File: src/rtl/counter_sequencer.sv
// Command-driven stimulus and self-check engine for an up/down counter's pin interface.
// Drives load/enable/up_down/data_in from queued-by-source commands and shadows the counter.
module counter_sequencer #(
  parameter int WIDTH = 8,
  parameter int ERRW  = 8
) (
  input  logic             clk,
  input  logic             reset,
  input  logic             cmd_valid,
  output logic             cmd_ready,
  input  logic [1:0]       cmd_op,
  input  logic [WIDTH-1:0] cmd_arg,
  input  logic             chk_en,
  output logic             load,
  output logic             enable,
  output logic             up_down,
  output logic [WIDTH-1:0] data_in,
  input  logic [WIDTH-1:0] data_out,
  output logic             busy,
  output logic             done,
  output logic [WIDTH-1:0] exp_val,
  output logic             err,
  output logic [ERRW-1:0]  err_cnt,
  output logic [WIDTH-1:0] err_exp,
  output logic [WIDTH-1:0] err_got
);

  typedef enum logic { IDLE = 1'b0, RUN = 1'b1 } state_e;

  localparam logic [1:0] OP_LOAD = 2'b00;
  localparam logic [1:0] OP_UP   = 2'b01;
  localparam logic [1:0] OP_DOWN = 2'b10;

  state_e           state_q;
  logic [WIDTH-1:0] rem_q;
  logic             load_q, enable_q, up_down_q, busy_q, done_q;
  logic [WIDTH-1:0] data_in_q;
  logic [WIDTH-1:0] exp_q, exp_d;
  logic             err_q;
  logic [ERRW-1:0]  err_cnt_q;
  logic [WIDTH-1:0] err_exp_q, err_got_q;
  logic             mismatch;

  function automatic logic [ERRW-1:0] sat_inc(input logic [ERRW-1:0] v);
    return (&v) ? v : v + ERRW'(1);
  endfunction

  function automatic logic [WIDTH-1:0] shadow_step(input logic [WIDTH-1:0] v,
                                                   input logic ld, input logic en,
                                                   input logic up, input logic [WIDTH-1:0] din);
    if (ld)      return din;
    else if (en) return up ? v + WIDTH'(1) : v - WIDTH'(1);
    else         return v;
  endfunction

  // rem_q counts steps still to issue, including the one currently on the pins
  always_ff @(posedge clk) begin
    if (reset) begin
      state_q   <= IDLE;
      rem_q     <= '0;
      load_q    <= 1'b0;
      enable_q  <= 1'b0;
      up_down_q <= 1'b0;
      data_in_q <= '0;
      busy_q    <= 1'b0;
      done_q    <= 1'b0;
    end else begin
      case (state_q)
        IDLE: begin
          if (cmd_valid) begin
            state_q <= RUN;
            busy_q  <= 1'b1;
            if (cmd_op == OP_LOAD) begin
              load_q    <= 1'b1;
              data_in_q <= cmd_arg;
              rem_q     <= WIDTH'(1);
              done_q    <= 1'b1;
            end else begin
              enable_q  <= (cmd_op != 2'b11) && (cmd_arg != '0);
              up_down_q <= (cmd_op == OP_UP) && (cmd_arg != '0);
              rem_q     <= cmd_arg;
              done_q    <= (cmd_arg <= WIDTH'(1));
            end
          end
        end
        RUN: begin
          if (rem_q <= WIDTH'(1)) begin
            state_q   <= IDLE;
            rem_q     <= '0;
            load_q    <= 1'b0;
            enable_q  <= 1'b0;
            up_down_q <= 1'b0;
            busy_q    <= 1'b0;
            done_q    <= 1'b0;
          end else begin
            rem_q  <= rem_q - WIDTH'(1);
            done_q <= (rem_q == WIDTH'(2));
          end
        end
        default: state_q <= IDLE;
      endcase
    end
  end

  assign exp_d    = shadow_step(exp_q, load_q, enable_q, up_down_q, data_in_q);
  assign mismatch = chk_en && (data_out != exp_q);

  // Shadow model advances with the counter; errors only accumulate while checking is enabled
  always_ff @(posedge clk) begin
    if (reset) begin
      exp_q     <= '0;
      err_q     <= 1'b0;
      err_cnt_q <= '0;
      err_exp_q <= '0;
      err_got_q <= '0;
    end else begin
      exp_q <= exp_d;
      if (mismatch) begin
        err_q     <= 1'b1;
        err_cnt_q <= sat_inc(err_cnt_q);
        if (!err_q) begin
          err_exp_q <= exp_q;
          err_got_q <= data_out;
        end
      end
    end
  end

  assign cmd_ready = (state_q == IDLE);
  assign load      = load_q;
  assign enable    = enable_q;
  assign up_down   = up_down_q;
  assign data_in   = data_in_q;
  assign busy      = busy_q;
  assign done      = done_q;
  assign exp_val   = exp_q;
  assign err       = err_q;
  assign err_cnt   = err_cnt_q;
  assign err_exp   = err_exp_q;
  assign err_got   = err_got_q;

endmodule
File: config.mk
export PLATFORM = asap7
export DESIGN_NAME = counter_sequencer
export DESIGN_NICKNAME = d
export VERILOG_FILES = /design/src/rtl/counter_sequencer.sv
export SDC_FILE = /design/constraint.sdc
export NUM_CORES = 1
export LEC_CHECK = 0
export BUFFER_PORTS_ARGS = -buffer_cell BUFx2_ASAP7_75t_R
export CORE_ASPECT_RATIO = 1.2
export CORE_MARGIN = 1
export CORE_UTILIZATION = 56
export CORNER = BC
export CTS_CLUSTER_DIAMETER = 10
export DETAILED_ROUTE_END_ITERATION = 12
export GPL_TIMING_DRIVEN = 0
export PLACE_DENSITY = 0.86
export SLEW_MARGIN = 20
export SYNTH_ARGS = -nofsm -noshare
export SYNTH_HDL_FRONTEND = slang
export SYNTH_SLANG_ARGS = --single-unit
File: constraint.sdc
# times in ps, capacitances in fF
create_clock -name clk -period 245 [get_ports clk]
set_input_delay 49 -clock clk [delete_from_list [all_inputs] [get_ports clk]]
set_output_delay 49 -clock clk [all_outputs]
set_load 1 [all_outputs]
* Word level (Yosys, flattened, before mapping)
Index checks and enable logic that the tools add are counted.
Word-level totals: bits in registers 55, input port bits 22, output and inout port bits 47, word-level logic and storage cells 69
Cells by class: $add $sub $neg 4, magnitude comparators 2, eq/ne operators 8, mux-type cells 26, bitwise logic cells 3, reductions and logical operators 13
Operators with widths (number):
- $mux 8 | 6
- $add 8x1->8 const B | 2
- $le 8x1->1 const B | 2
- $pmux 8 s2 | 1
- $sub 8x1->8 const B | 2
- $mux 1 | 13
- $pmux 1 s2 | 6
- $reduce_and 3->1 | 3
- $eq 8x2->1 const B | 1
- $ne 8x8->1 | 1
- $reduce_and 8->1 | 1
- $reduce_bool 8->1 | 1
- $ne 2x2->1 const B | 3
- $reduce_and 2->1 | 3
- $ne 2x1->1 const B | 2
- $logic_and 1x1->1 | 3
- $not 1->1 | 3
- $eq 2x1->1 const B | 1
- $logic_not 2->1 | 1
- $reduce_bool 2->1 | 1

* Logic depth before layout (Yosys ltp)
Gate-level depths: netlist (run 1).
depth after elaboration 5, gate-level depth with buffers 8, mapped depth without buffers 7

* Worst setup path before layout (run 1)
No wires, ideal clock.
path type reg2reg, start register up_down_q (netlist: up_down), end register exp_q[6] (netlist: exp_val[6]), setup time 15.4 ps, arrival time 196.2 ps, required time 229.6 ps, setup slack 33.4 ps, cell stages (with the launch flop) 9, buffers on the path 1, period minus slack after synthesis 211.6 ps, cells stage by stage DFFHQNx1 BUFx2 INVx1 FAx1 INVx1 OR3x1 AO21x1 NAND3x1 AND4x1
On the way: cells in the longest elaborated chain, start to end 3
Ends and longest elaborated chain:
- start: declaration | line 36 | logic load_q, enable_q, up_down_q, busy_q, done_q;
- start signal: assignment | line 80 | up_down_q <= (cmd_op == OP_UP) && (cmd_arg != '0);
- $mux 8 (2 in a row) | line 52 | else if (en) return up ? v + WIDTH'(1) : v - WIDTH'(1);
- $mux 8 | line 51 | if (ld) return din;
- end signal: assignment | line 117 | exp_q <= exp_d;
- end: declaration | line 38 | logic [WIDTH-1:0] exp_q, exp_d;
No other way between the ends. The select of a mux whose other input is x is not followed. A chain may end at the register's enable or synchronous reset.

* Final worst setup path (run 1)
Same ends and word-level chain as after synthesis.

==> flow_metrics.py, run 1 <==
metrics = {
    "run_status": {
        "status": "finished, final reports clean",
    },
    "floorplan": {
        "io_pins": 69,
        "die_y_um": 11.7,
        "dieWidth_um": 10.1,
        "start_util_pct": 57.6,
        "dieArea_um2": 118,
        "std_cell_rows": 35,
        "core_area_um2": 76.0,
    },
    "logic_synthesis": {
        "synthCells": 357,
        "syn_area_per_cell_um2": 0.123,
        "synth_area_um2": 43.8,
        "ys_warn_count": 1,
        "synth_nets": 380,
        "ys_ff_latch": 55,
        "ys_types": 31,
        "ys_seq_area_share_pct": 36.6,
    },
    "clocking": {
        "cts_setup_buffers": 0,
        "path_clk_slew_ps": 37,
        "cts_max_level": 2,
        "hold_buffers": 0,
        "clock_latency_ps": 44,
        "cts_max_path_buffers": 2,
        "clock-sinks": 55,
        "cts_buffers": 5,
        "cts_tree": "built",
        "cts_root_buf": "BUFx2",
        "ctsResizeCount": 0,
    },
    "place": {
        "post-place-cells": 494,
        "port_buffers": 67,
        "place_congestion": 0.553,
        "detailed_place_hpwl_um": 717,
        "place_ws_ps": 20.0,
    },
    "layout": {
        "multi_input_area_um2": 23.1,
        "area_delta_synth_final_pct": 17.6,
        "n_fill_cell": 437,
        "drive_above_1_share_pct": 38.0,
        "diodes": 0,
        "fin_nets": 454,
        "ff_latch_area_um2": 16.0,
        "instances_no_fill": 502,
    },
    "power_and_ir_drop": {
        "ir_worst_vdd_uv": 4670,
        "p_leak_nw": 32.0,
        "finalPower_mw": 0.881,
        "p_per_area_nw_per_um2": 17100,
    },
    "detailed_routing": {
        "dr.pass1.iters": 4,
        "wl_um": 908,
        "routedWlPerCell_um": 1.81,
        "dr_wl_m4_um": 99,
        "drc_errors": 0,
        "drt-m2-wl_um": 313,
        "dr.first_iter.drc_count": 109,
        "ant_nets": 0,
        "m3_length_um": 468,
        "via_count": 3422,
        "viasPerCell": 6.82,
    },
    "setup_path": {
        "path_cells": "BUFx2 > INVx1 > FAx1 > INVx1 > OR3x1 > AO21x1 > NAND3x1 > AND4x1",
        "slowest_delay_ps": 41,
        "arrival_ps": 264,
        "slowest_stage": "DFFHQNx1",
        "crit_family": "buffers and inverters",
        "criticalPathCategory": "reg2reg",
        "cpMostUsedCell": "INVx1",
        "worstSetupEndpointType": "flop",
        "crit_buf_inv": 3,
        "startpoint_type": "flop",
        "crit_path_max_fanout": 10,
        "required_ps": 279,
    },
    "timing": {
        "clock_skew_ps": 5.46,
        "whs_ps": 24.8,
        "slew_headroom_pct": 80.9,
        "max_freq_ghz": 4.35,
        "hold_violations": 0,
        "period_share_pct": 93.9,
        "final_max_slew_viol_count": 0,
        "rsz0062_at_grt": "no",
        "worstMarginPinSlew_ps": 61.1,
        "setup_viol": 0,
        "setup_slack_ps": 14.9,
        "fin_tns_setup_ps": 0,
        "min_period_ps": 230,
    },
    "job": {
        "drv_cap": 0,
    },
    "global_routing": {
        "track_usage_pct": 9.48,
        "grt_overflow_total": 0,
        "grt_max_degree": 17,
        "grt_first_pass_wirelength_mm": 1.48,
        "grt_pass1_vias": 3257,
    },
    "hold_path": {
        "hp-class": "in2reg",
    },
}
final cells by class:
class	count	area share (%)
buffer	24	3.96
inverter	61	5.18
clock inverter	1	0.141
timing repair buffer	67	9.48
sequential	55	31.1
tap	70	3.96
multi-input combinational	217	44.8
clock buffer	7	1.39
cells in the final DEF (no fill, tap or decap):
master and count:
BUFx6f 2, BUFx3 1, AO21x1 12, AO32x1 6, OAI21x1 10, AND5x1 6
AND2x2 6, AND3x1 14, AOI211x1 4, NOR2x1 8, INVx3 1, AND4x1 12
AO221x1 1, BUFx4f 4, FAx1 1, AO22x1 2, DFFHQNx1 55, INVx1 61
OR2x2 7, BUFx12 1, OA21x2 12, XNOR2x2 8, AOI21x1 6, NOR3x1 1
NAND3x1 2, OA211x2 32, OAI22x1 1, BUFx2 90, XNOR2x1 3, OR4x1 11
OR3x1 10, OR5x1 3, NAND2x1 39
where the power goes:
part           leakage [nW]  switching (mW)  total [mW]  internal, mW
sequential             8.94          0.0288       0.409         0.381
combinational          22.5           0.146       0.296         0.150
clock                 0.582           0.108       0.176        0.0683
total                  32.0           0.282       0.881         0.599
cell usage after synthesis (all sizes together):
cell    count  share of area (%)
AOI21       6                1.6
INV        61                6.1
NOR2        8                1.6
AOI211      4                1.6
BUF        24                4.7
OR5         3               0.80
OAI22       1               0.33
AO32        6                1.6
DFFHQN     55                 37
AO221       1               0.33
OR4        11                2.6
OR2         7                1.4
NOR3        1               0.37
OR3        10                2.0
AND2        6                1.2
XNOR2      11                4.1
AND3       14                2.8
AO21       12                2.4
AND5        6                1.6
FA          1               0.47
AND4       12                2.8
OA21       12                2.8
NAND3       2               0.73
AO22        2               0.60
OAI21      10                2.7
NAND2      39                7.8
OA211      32                8.5
flip-flops by register name (all words and copies together), names as in the netlist:
signal	cells
rem_q	8
err_cnt	8
state_q	1
done	1
err_exp	8
data_in	8
load	1
up_down	1
exp_val	8
err_got	8
enable	1
err	1
busy	1
stage by stage:
step	cell area (um^2)	utilization [%]
4_1_cts	51.5	67.8
2_1_floorplan	43.8	-
3_5_place_dp	50.7	66.7
3_3_place_gp	50.7	66.7
6_report	51.5	67.8
5_1_grt	51.5	67.8
cells by family after synthesis:
kind of cell               synth area share (%)
adders and majority gates                 0.466
and+or+nand+nor                            25.6
xor gates and xnor gates                   4.13
DFF                                        36.6
AOI/OAI and AO/OA                          22.4
buffers and inverters                      10.7
worst register-to-register path, delay by kind of cell (launching register included):
kind | cells | stage delay (ps)
fa+ha+maj | 1 | 32
buf+inv | 3 | 69
compound gates | 1 | 19
flops | 1 | 41
simple gates | 3 | 61
layer usage:
| layer | GRT usage [%] | vias up | part of all wire, % |
|---|---|---|---|
| M6 | 0 | 0 | 0 |
| M4 | 2.84 | 31 | 11 |
| M3 | 20.4 | 235 | 52 |
| M1 | - | 1366 | - |
| M7 | 0 | - | 0 |
| M2 | 20.4 | 1790 | 34 |
| M5 | 2.24 | 0 | 3.0 |
final timing paths:
check	from	endpoint	slack, ps	cells after the start
worst max register to register	up_down	exp_val[6]	15	8
worst max-delay path	up_down	exp_val[6]	15	8
worst min register to register	err_cnt[7]	err_cnt[7]	42	1
worst min-delay path	cmd_arg[2]	data_in[2]	25	2
(Power assumes the default switching activity.)
==> inputs of run 2 (changes only) <==
GPL_TIMING_DRIVEN = not set   (was 0)
==> run 2 against run 1 <==
Sequential share of layout area up 0.66 points; highest routed layer unchanged; register-to-register slack improved by 10 ps; non-clock buffer count fell by 11; die area unchanged; critical path depth fell by 3; via count down 1.8%; utilization is 1.4 points lower; design area shrank 2.1%; global-route usage is 0.78 points lower.
==> flow_metrics.py, run 2 (synthesized netlist as in run 1, its figures left out) <==
metrics = {
    "run_status": {
        "status": "finished, final reports clean",
    },
    "layout": {
        "area_delta_synth_final_pct": 15.2,
        "n_fill_cell": 437,
        "drive_above_1_share_pct": 36.3,
        "final_cell_mix": "BUFx2, INVx1, DFFHQNx1",
        "fin_nets": 443,
        "final_common_cell": "BUFx2",
        "diodes": 0,
    },
    "timing": {
        "slew_headroom_pct": 76.2,
        "clock_skew_ps": 4.34,
        "setup_viol": 0,
        "final_max_slew_viol_count": 0,
        "fin_tns_setup_ps": 0,
        "rsz0062_at_grt": "no",
        "worstMarginPinSlew_ps": 76.2,
        "min_period_ps": 220,
        "hold_violations": 0,
        "max_freq_ghz": 4.54,
        "period_share_pct": 89.8,
    },
    "clocking": {
        "cts_max_level": 2,
        "path_clk_slew_ps": 37,
        "clock-sinks": 55,
        "ctsResizeCount": 0,
        "hold_buffers": 0,
        "clock_latency_ps": 44,
        "cts_max_path_buffers": 2,
        "cts_tree": "built",
        "cts_setup_buffers": 0,
        "cts_root_buf": "BUFx2",
        "cts_buffers": 5,
    },
    "power_and_ir_drop": {
        "ir_worst_vdd_uv": 4450,
        "finalPower_mw": 0.845,
        "p_leak_nw": 31.3,
        "p_per_area_nw_per_um2": 16700,
    },
    "setup_path": {
        "worstSetupEndpointType": "flop",
        "criticalPathCategory": "reg2reg",
        "required_ps": 280,
        "startpoint_type": "flop",
        "arrival_ps": 255,
        "crit_path_max_fanout": 12,
    },
    "floorplan": {
        "die_y_um": 11.7,
        "io_pins": 69,
        "core_area_um2": 76.0,
        "dieWidth_um": 10.1,
        "std_cell_rows": 35,
        "dieArea_um2": 118,
        "start_util_pct": 57.6,
    },
    "global_routing": {
        "track_usage_pct": 8.70,
        "grt_max_degree": 39,
        "grt_first_pass_wirelength_mm": 1.37,
        "grt_overflow_total": 0,
        "grt_pass1_vias": 3113,
    },
    "detailed_routing": {
        "viasPerCell": 6.84,
        "routedWlPerCell_um": 1.70,
        "ant_nets": 0,
        "dr.first_iter.drc_count": 68,
        "dr.pass1.iters": 4,
        "wl_um": 837,
        "via_count": 3359,
        "drc_errors": 0,
    },
    "hold_path": {
        "hp-class": "in2reg",
    },
    "job": {
        "drv_cap": 0,
    },
    "place": {
        "port_buffers": 68,
        "place_congestion": 0.590,
        "detailed_place_hpwl_um": 642,
    },
}
run 2: cell count changes in the layout (fill, tap and decap cells not counted):
cell | before | now
BUFx4f | 4 | 0
BUFx2 | 90 | 74
BUFx3 | 1 | 11
BUFx6f | 2 | 1
BUFx12 | 1 | 0
INVx3 | 1 | 2
run 2: per-stage QoR:
step / util [%] / area, um^2 / hold slack, ps / worst slack (ps) / instances
floorplan: - / 43.8 / 36.9 / 33.4 / 357
CTS: 66.4 / 50.5 / 23.0 / 26.0 / 491
detailed placement: 65.6 / 49.9 / 39.0 / 27.4 / 483
global route: 66.4 / 50.5 / 21.5 / 18.1 / 491
global placement: 65.6 / 49.9 / 38.0 / 30.8 / 483
finish: 66.4 / 50.5 / 23.9 / 25.0 / 491
run 2: final timing paths:
path	startpoint	endpoint	slack, ps	depth (start not counted)
worst max-delay path	exp_val[1]	err_cnt[1]	25	5
worst min-delay path	reset	err_cnt[7]	24	2
worst max register to register	exp_val[1]	err_cnt[1]	25	5
worst min register to register	err_cnt[7]	err_cnt[7]	41	1
run 2: layout make-up:
| type | instances | area [um^2] | area share (%) |
|---|---|---|---|
| multi-input cells | 217 | 23.1 | 45.7 |
| flip-flops and latches | 55 | 16.0 | 31.8 |
| repair buffers | 80 | 6.07 | 12.0 |
| inverters | 61 | 2.67 | 5.29 |
| well taps | 70 | 2.04 | 4.05 |
| clock buffers | 6 | 0.437 | 0.867 |
| clock inverters | 2 | 0.146 | 0.289 |
run 2: per-layer routing:
metal | part of all wire (%) | GRT usage [%] | wire length (um) | up-vias
M7 | 0 | 0 | 0 | -
M6 | 0 | 0 | 0 | 0
M5 | 3.7 | 2.56 | 31 | 0
M4 | 10 | 2.87 | 87 | 33
M3 | 49 | 18.1 | 414 | 219
M2 | 36 | 18.7 | 304 | 1764
M1 | - | - | - | 1343
run 2: critical path, stage by stage, from the launching register on:
cell	delay [ps]
DFFHQNx1	64
XNOR2x2	32
OR4x1	34
OAI21x1	40
OR3x1	22
AND3x1	18
run 2: report_power, final:
group	total, mW	switching, mW	internal, mW
clock network	0.148	0.110	0.0382
logic	0.285	0.138	0.146
registers	0.413	0.0319	0.381
total	0.845	0.280	0.565
==> inputs of run 3 (changes only) <==
CORE_UTILIZATION = 60   (was 56)
PLACE_DENSITY = 0.91   (was 0.86)
clock period = 260 ps   (was 245 ps; I/O delays follow)
==> run 3 against run 2 <==
Highest routed layer unchanged; largest cell class unchanged; die area down 5.5%; critical path type unchanged; critical path depth up 1; design area down 0.49%.
==> flow_metrics.py, run 3 (synthesized netlist as in run 1, its figures left out) <==
metrics = {
    "run_status": {
        "status": "finished, final reports clean",
    },
    "clocking": {
        "cts_max_level": 2,
        "cts_tree": "built",
        "cts_buffers": 5,
        "hold_buffers": 0,
        "clock_latency_ps": 44,
        "clock-sinks": 55,
        "cts_max_path_buffers": 2,
        "path_clk_slew_ps": 36,
        "cts_root_buf": "BUFx2",
        "cts_setup_buffers": 0,
        "ctsResizeCount": 0,
    },
    "global_routing": {
        "track_usage_pct": 9.29,
        "grt_first_pass_wirelength_mm": 1.37,
        "grt_max_degree": 35,
        "grt_overflow_total": 0,
        "grt_pass1_vias": 3097,
    },
    "hold_path": {
        "hp-class": "in2reg",
    },
    "detailed_routing": {
        "routedWlPerCell_um": 1.71,
        "drt-m2-wl_um": 294,
        "ant_nets": 0,
        "wl_um": 830,
        "drc_errors": 0,
        "dr.first_iter.drc_count": 35,
        "viasPerCell": 6.81,
        "dr_wl_m4_um": 86,
        "m3_length_um": 419,
        "dr.pass1.iters": 4,
        "via_count": 3311,
    },
    "power_and_ir_drop": {
        "p_leak_nw": 31.0,
        "p_per_area_nw_per_um2": 15700,
        "ir_worst_vdd_uv": 4980,
    },
    "place": {
        "port_buffers": 68,
        "detailed_place_hpwl_um": 649,
        "post-place-cells": 479,
        "place_ws_ps": 33.3,
        "place_congestion": 0.556,
    },
    "timing": {
        "setup_viol": 0,
        "min_period_ps": 219,
        "hold_violations": 0,
        "fin_tns_setup_ps": 0,
        "final_max_slew_viol_count": 0,
        "worstMarginPinSlew_ps": 111,
        "clock_skew_ps": 5.88,
        "period_share_pct": 84.1,
        "slew_headroom_pct": 65.2,
        "rsz0062_at_grt": "no",
        "max_freq_ghz": 4.57,
        "setup_slack_ps": 41.2,
    },
    "setup_path": {
        "path_cells": "XNOR2x1 > OR4x1 > OAI21x1 > BUFx6f > NAND2x1 > OA211x2",
        "slowest_delay_ps": 66,
        "worstSetupEndpointType": "flop",
        "arrival_ps": 262,
        "slowest_stage": "DFFHQNx1",
        "required_ps": 303,
        "startpoint_type": "flop",
        "crit_path_max_fanout": 18,
        "criticalPathCategory": "reg2reg",
    },
    "floorplan": {
        "std_cell_rows": 34,
        "dieArea_um2": 111,
        "io_pins": 69,
        "start_util_pct": 61.8,
        "dieWidth_um": 9.80,
        "core_area_um2": 70.9,
        "die_y_um": 11.4,
    },
    "layout": {
        "final_cell_mix": "BUFx2, INVx1, DFFHQNx1",
        "drive_above_1_share_pct": 35.9,
        "diodes": 0,
        "ff_latch_area_um2": 16.0,
        "n_fill_cell": 372,
        "instances_no_fill": 486,
        "area_delta_synth_final_pct": 14.6,
        "fin_nets": 441,
        "final_common_cell": "BUFx2",
        "multi_input_area_um2": 23.1,
    },
    "job": {
        "drv_cap": 0,
    },
}
[run 3: cell count changes in the layout (fill, tap and decap cells not counted)]
cell and change:
BUFx6f +1, BUFx3 -3, INVx3 -1
[run 3: path summary, 6_finish.rpt]
check	from	end	slack, ps	depth (start not counted)
min	reset	rem_q[4]	25	2
min reg2reg	err_cnt[7]	err_cnt[7]	40	1
max reg2reg	exp_val[0]	err_exp[6]	41	6
max	exp_val[0]	err_exp[6]	41	6
[run 3: final cells by class]
| class | instances | share of cell area [%] |
|---|---|---|
| clock buffers | 6 | 0.871 |
| clock inverters | 1 | 0.145 |
| inverters | 61 | 5.31 |
| multi-input cells | 217 | 45.9 |
| flip-flops and latches | 55 | 31.9 |
| well taps | 68 | 3.95 |
| repair buffers | 78 | 11.8 |
[run 3: per-layer routing]
layer	vias to the layer above	GRT usage [%]	share of wire [%]
M7	-	0	0
M4	35	2.95	10
M3	210	20.3	50
M5	0	2.61	3.5
M1	1340	-	-
M6	0	0	0
M2	1726	19.1	35
[run 3: critical path, delay by kind of cell (launching register included)]
family	cells	cell delay [ps]
flops	1	66
compound gates	2	57
simple gates	2	43
buf+inv	1	26
xor+xnor	1	23
[run 3: power breakdown]
| part | internal [mW] | total [mW] | switching [mW] |
|---|---|---|---|
| combinational | 0.137 | 0.264 | 0.127 |
| sequential | 0.359 | 0.391 | 0.0327 |
| clock | 0.0336 | 0.132 | 0.0986 |
| total | 0.529 | 0.787 | 0.258 |
[run 3: through the flow]
| stage | cell area [um^2] | hold WS (ps) | util (%) | total power, mW |
|---|---|---|---|---|
| after floorplan | 43.8 | 36.9 | - | 0.617 |
| after global placement | 49.7 | 38.4 | 70.1 | 0.663 |
| after detailed placement | 49.7 | 38.6 | 70.1 | 0.666 |
| after CTS | 50.2 | 25.8 | 70.8 | 0.788 |
| after global routing | 50.2 | 25.0 | 70.8 | 0.808 |
| final | 50.2 | 24.8 | 70.8 | 0.787 |
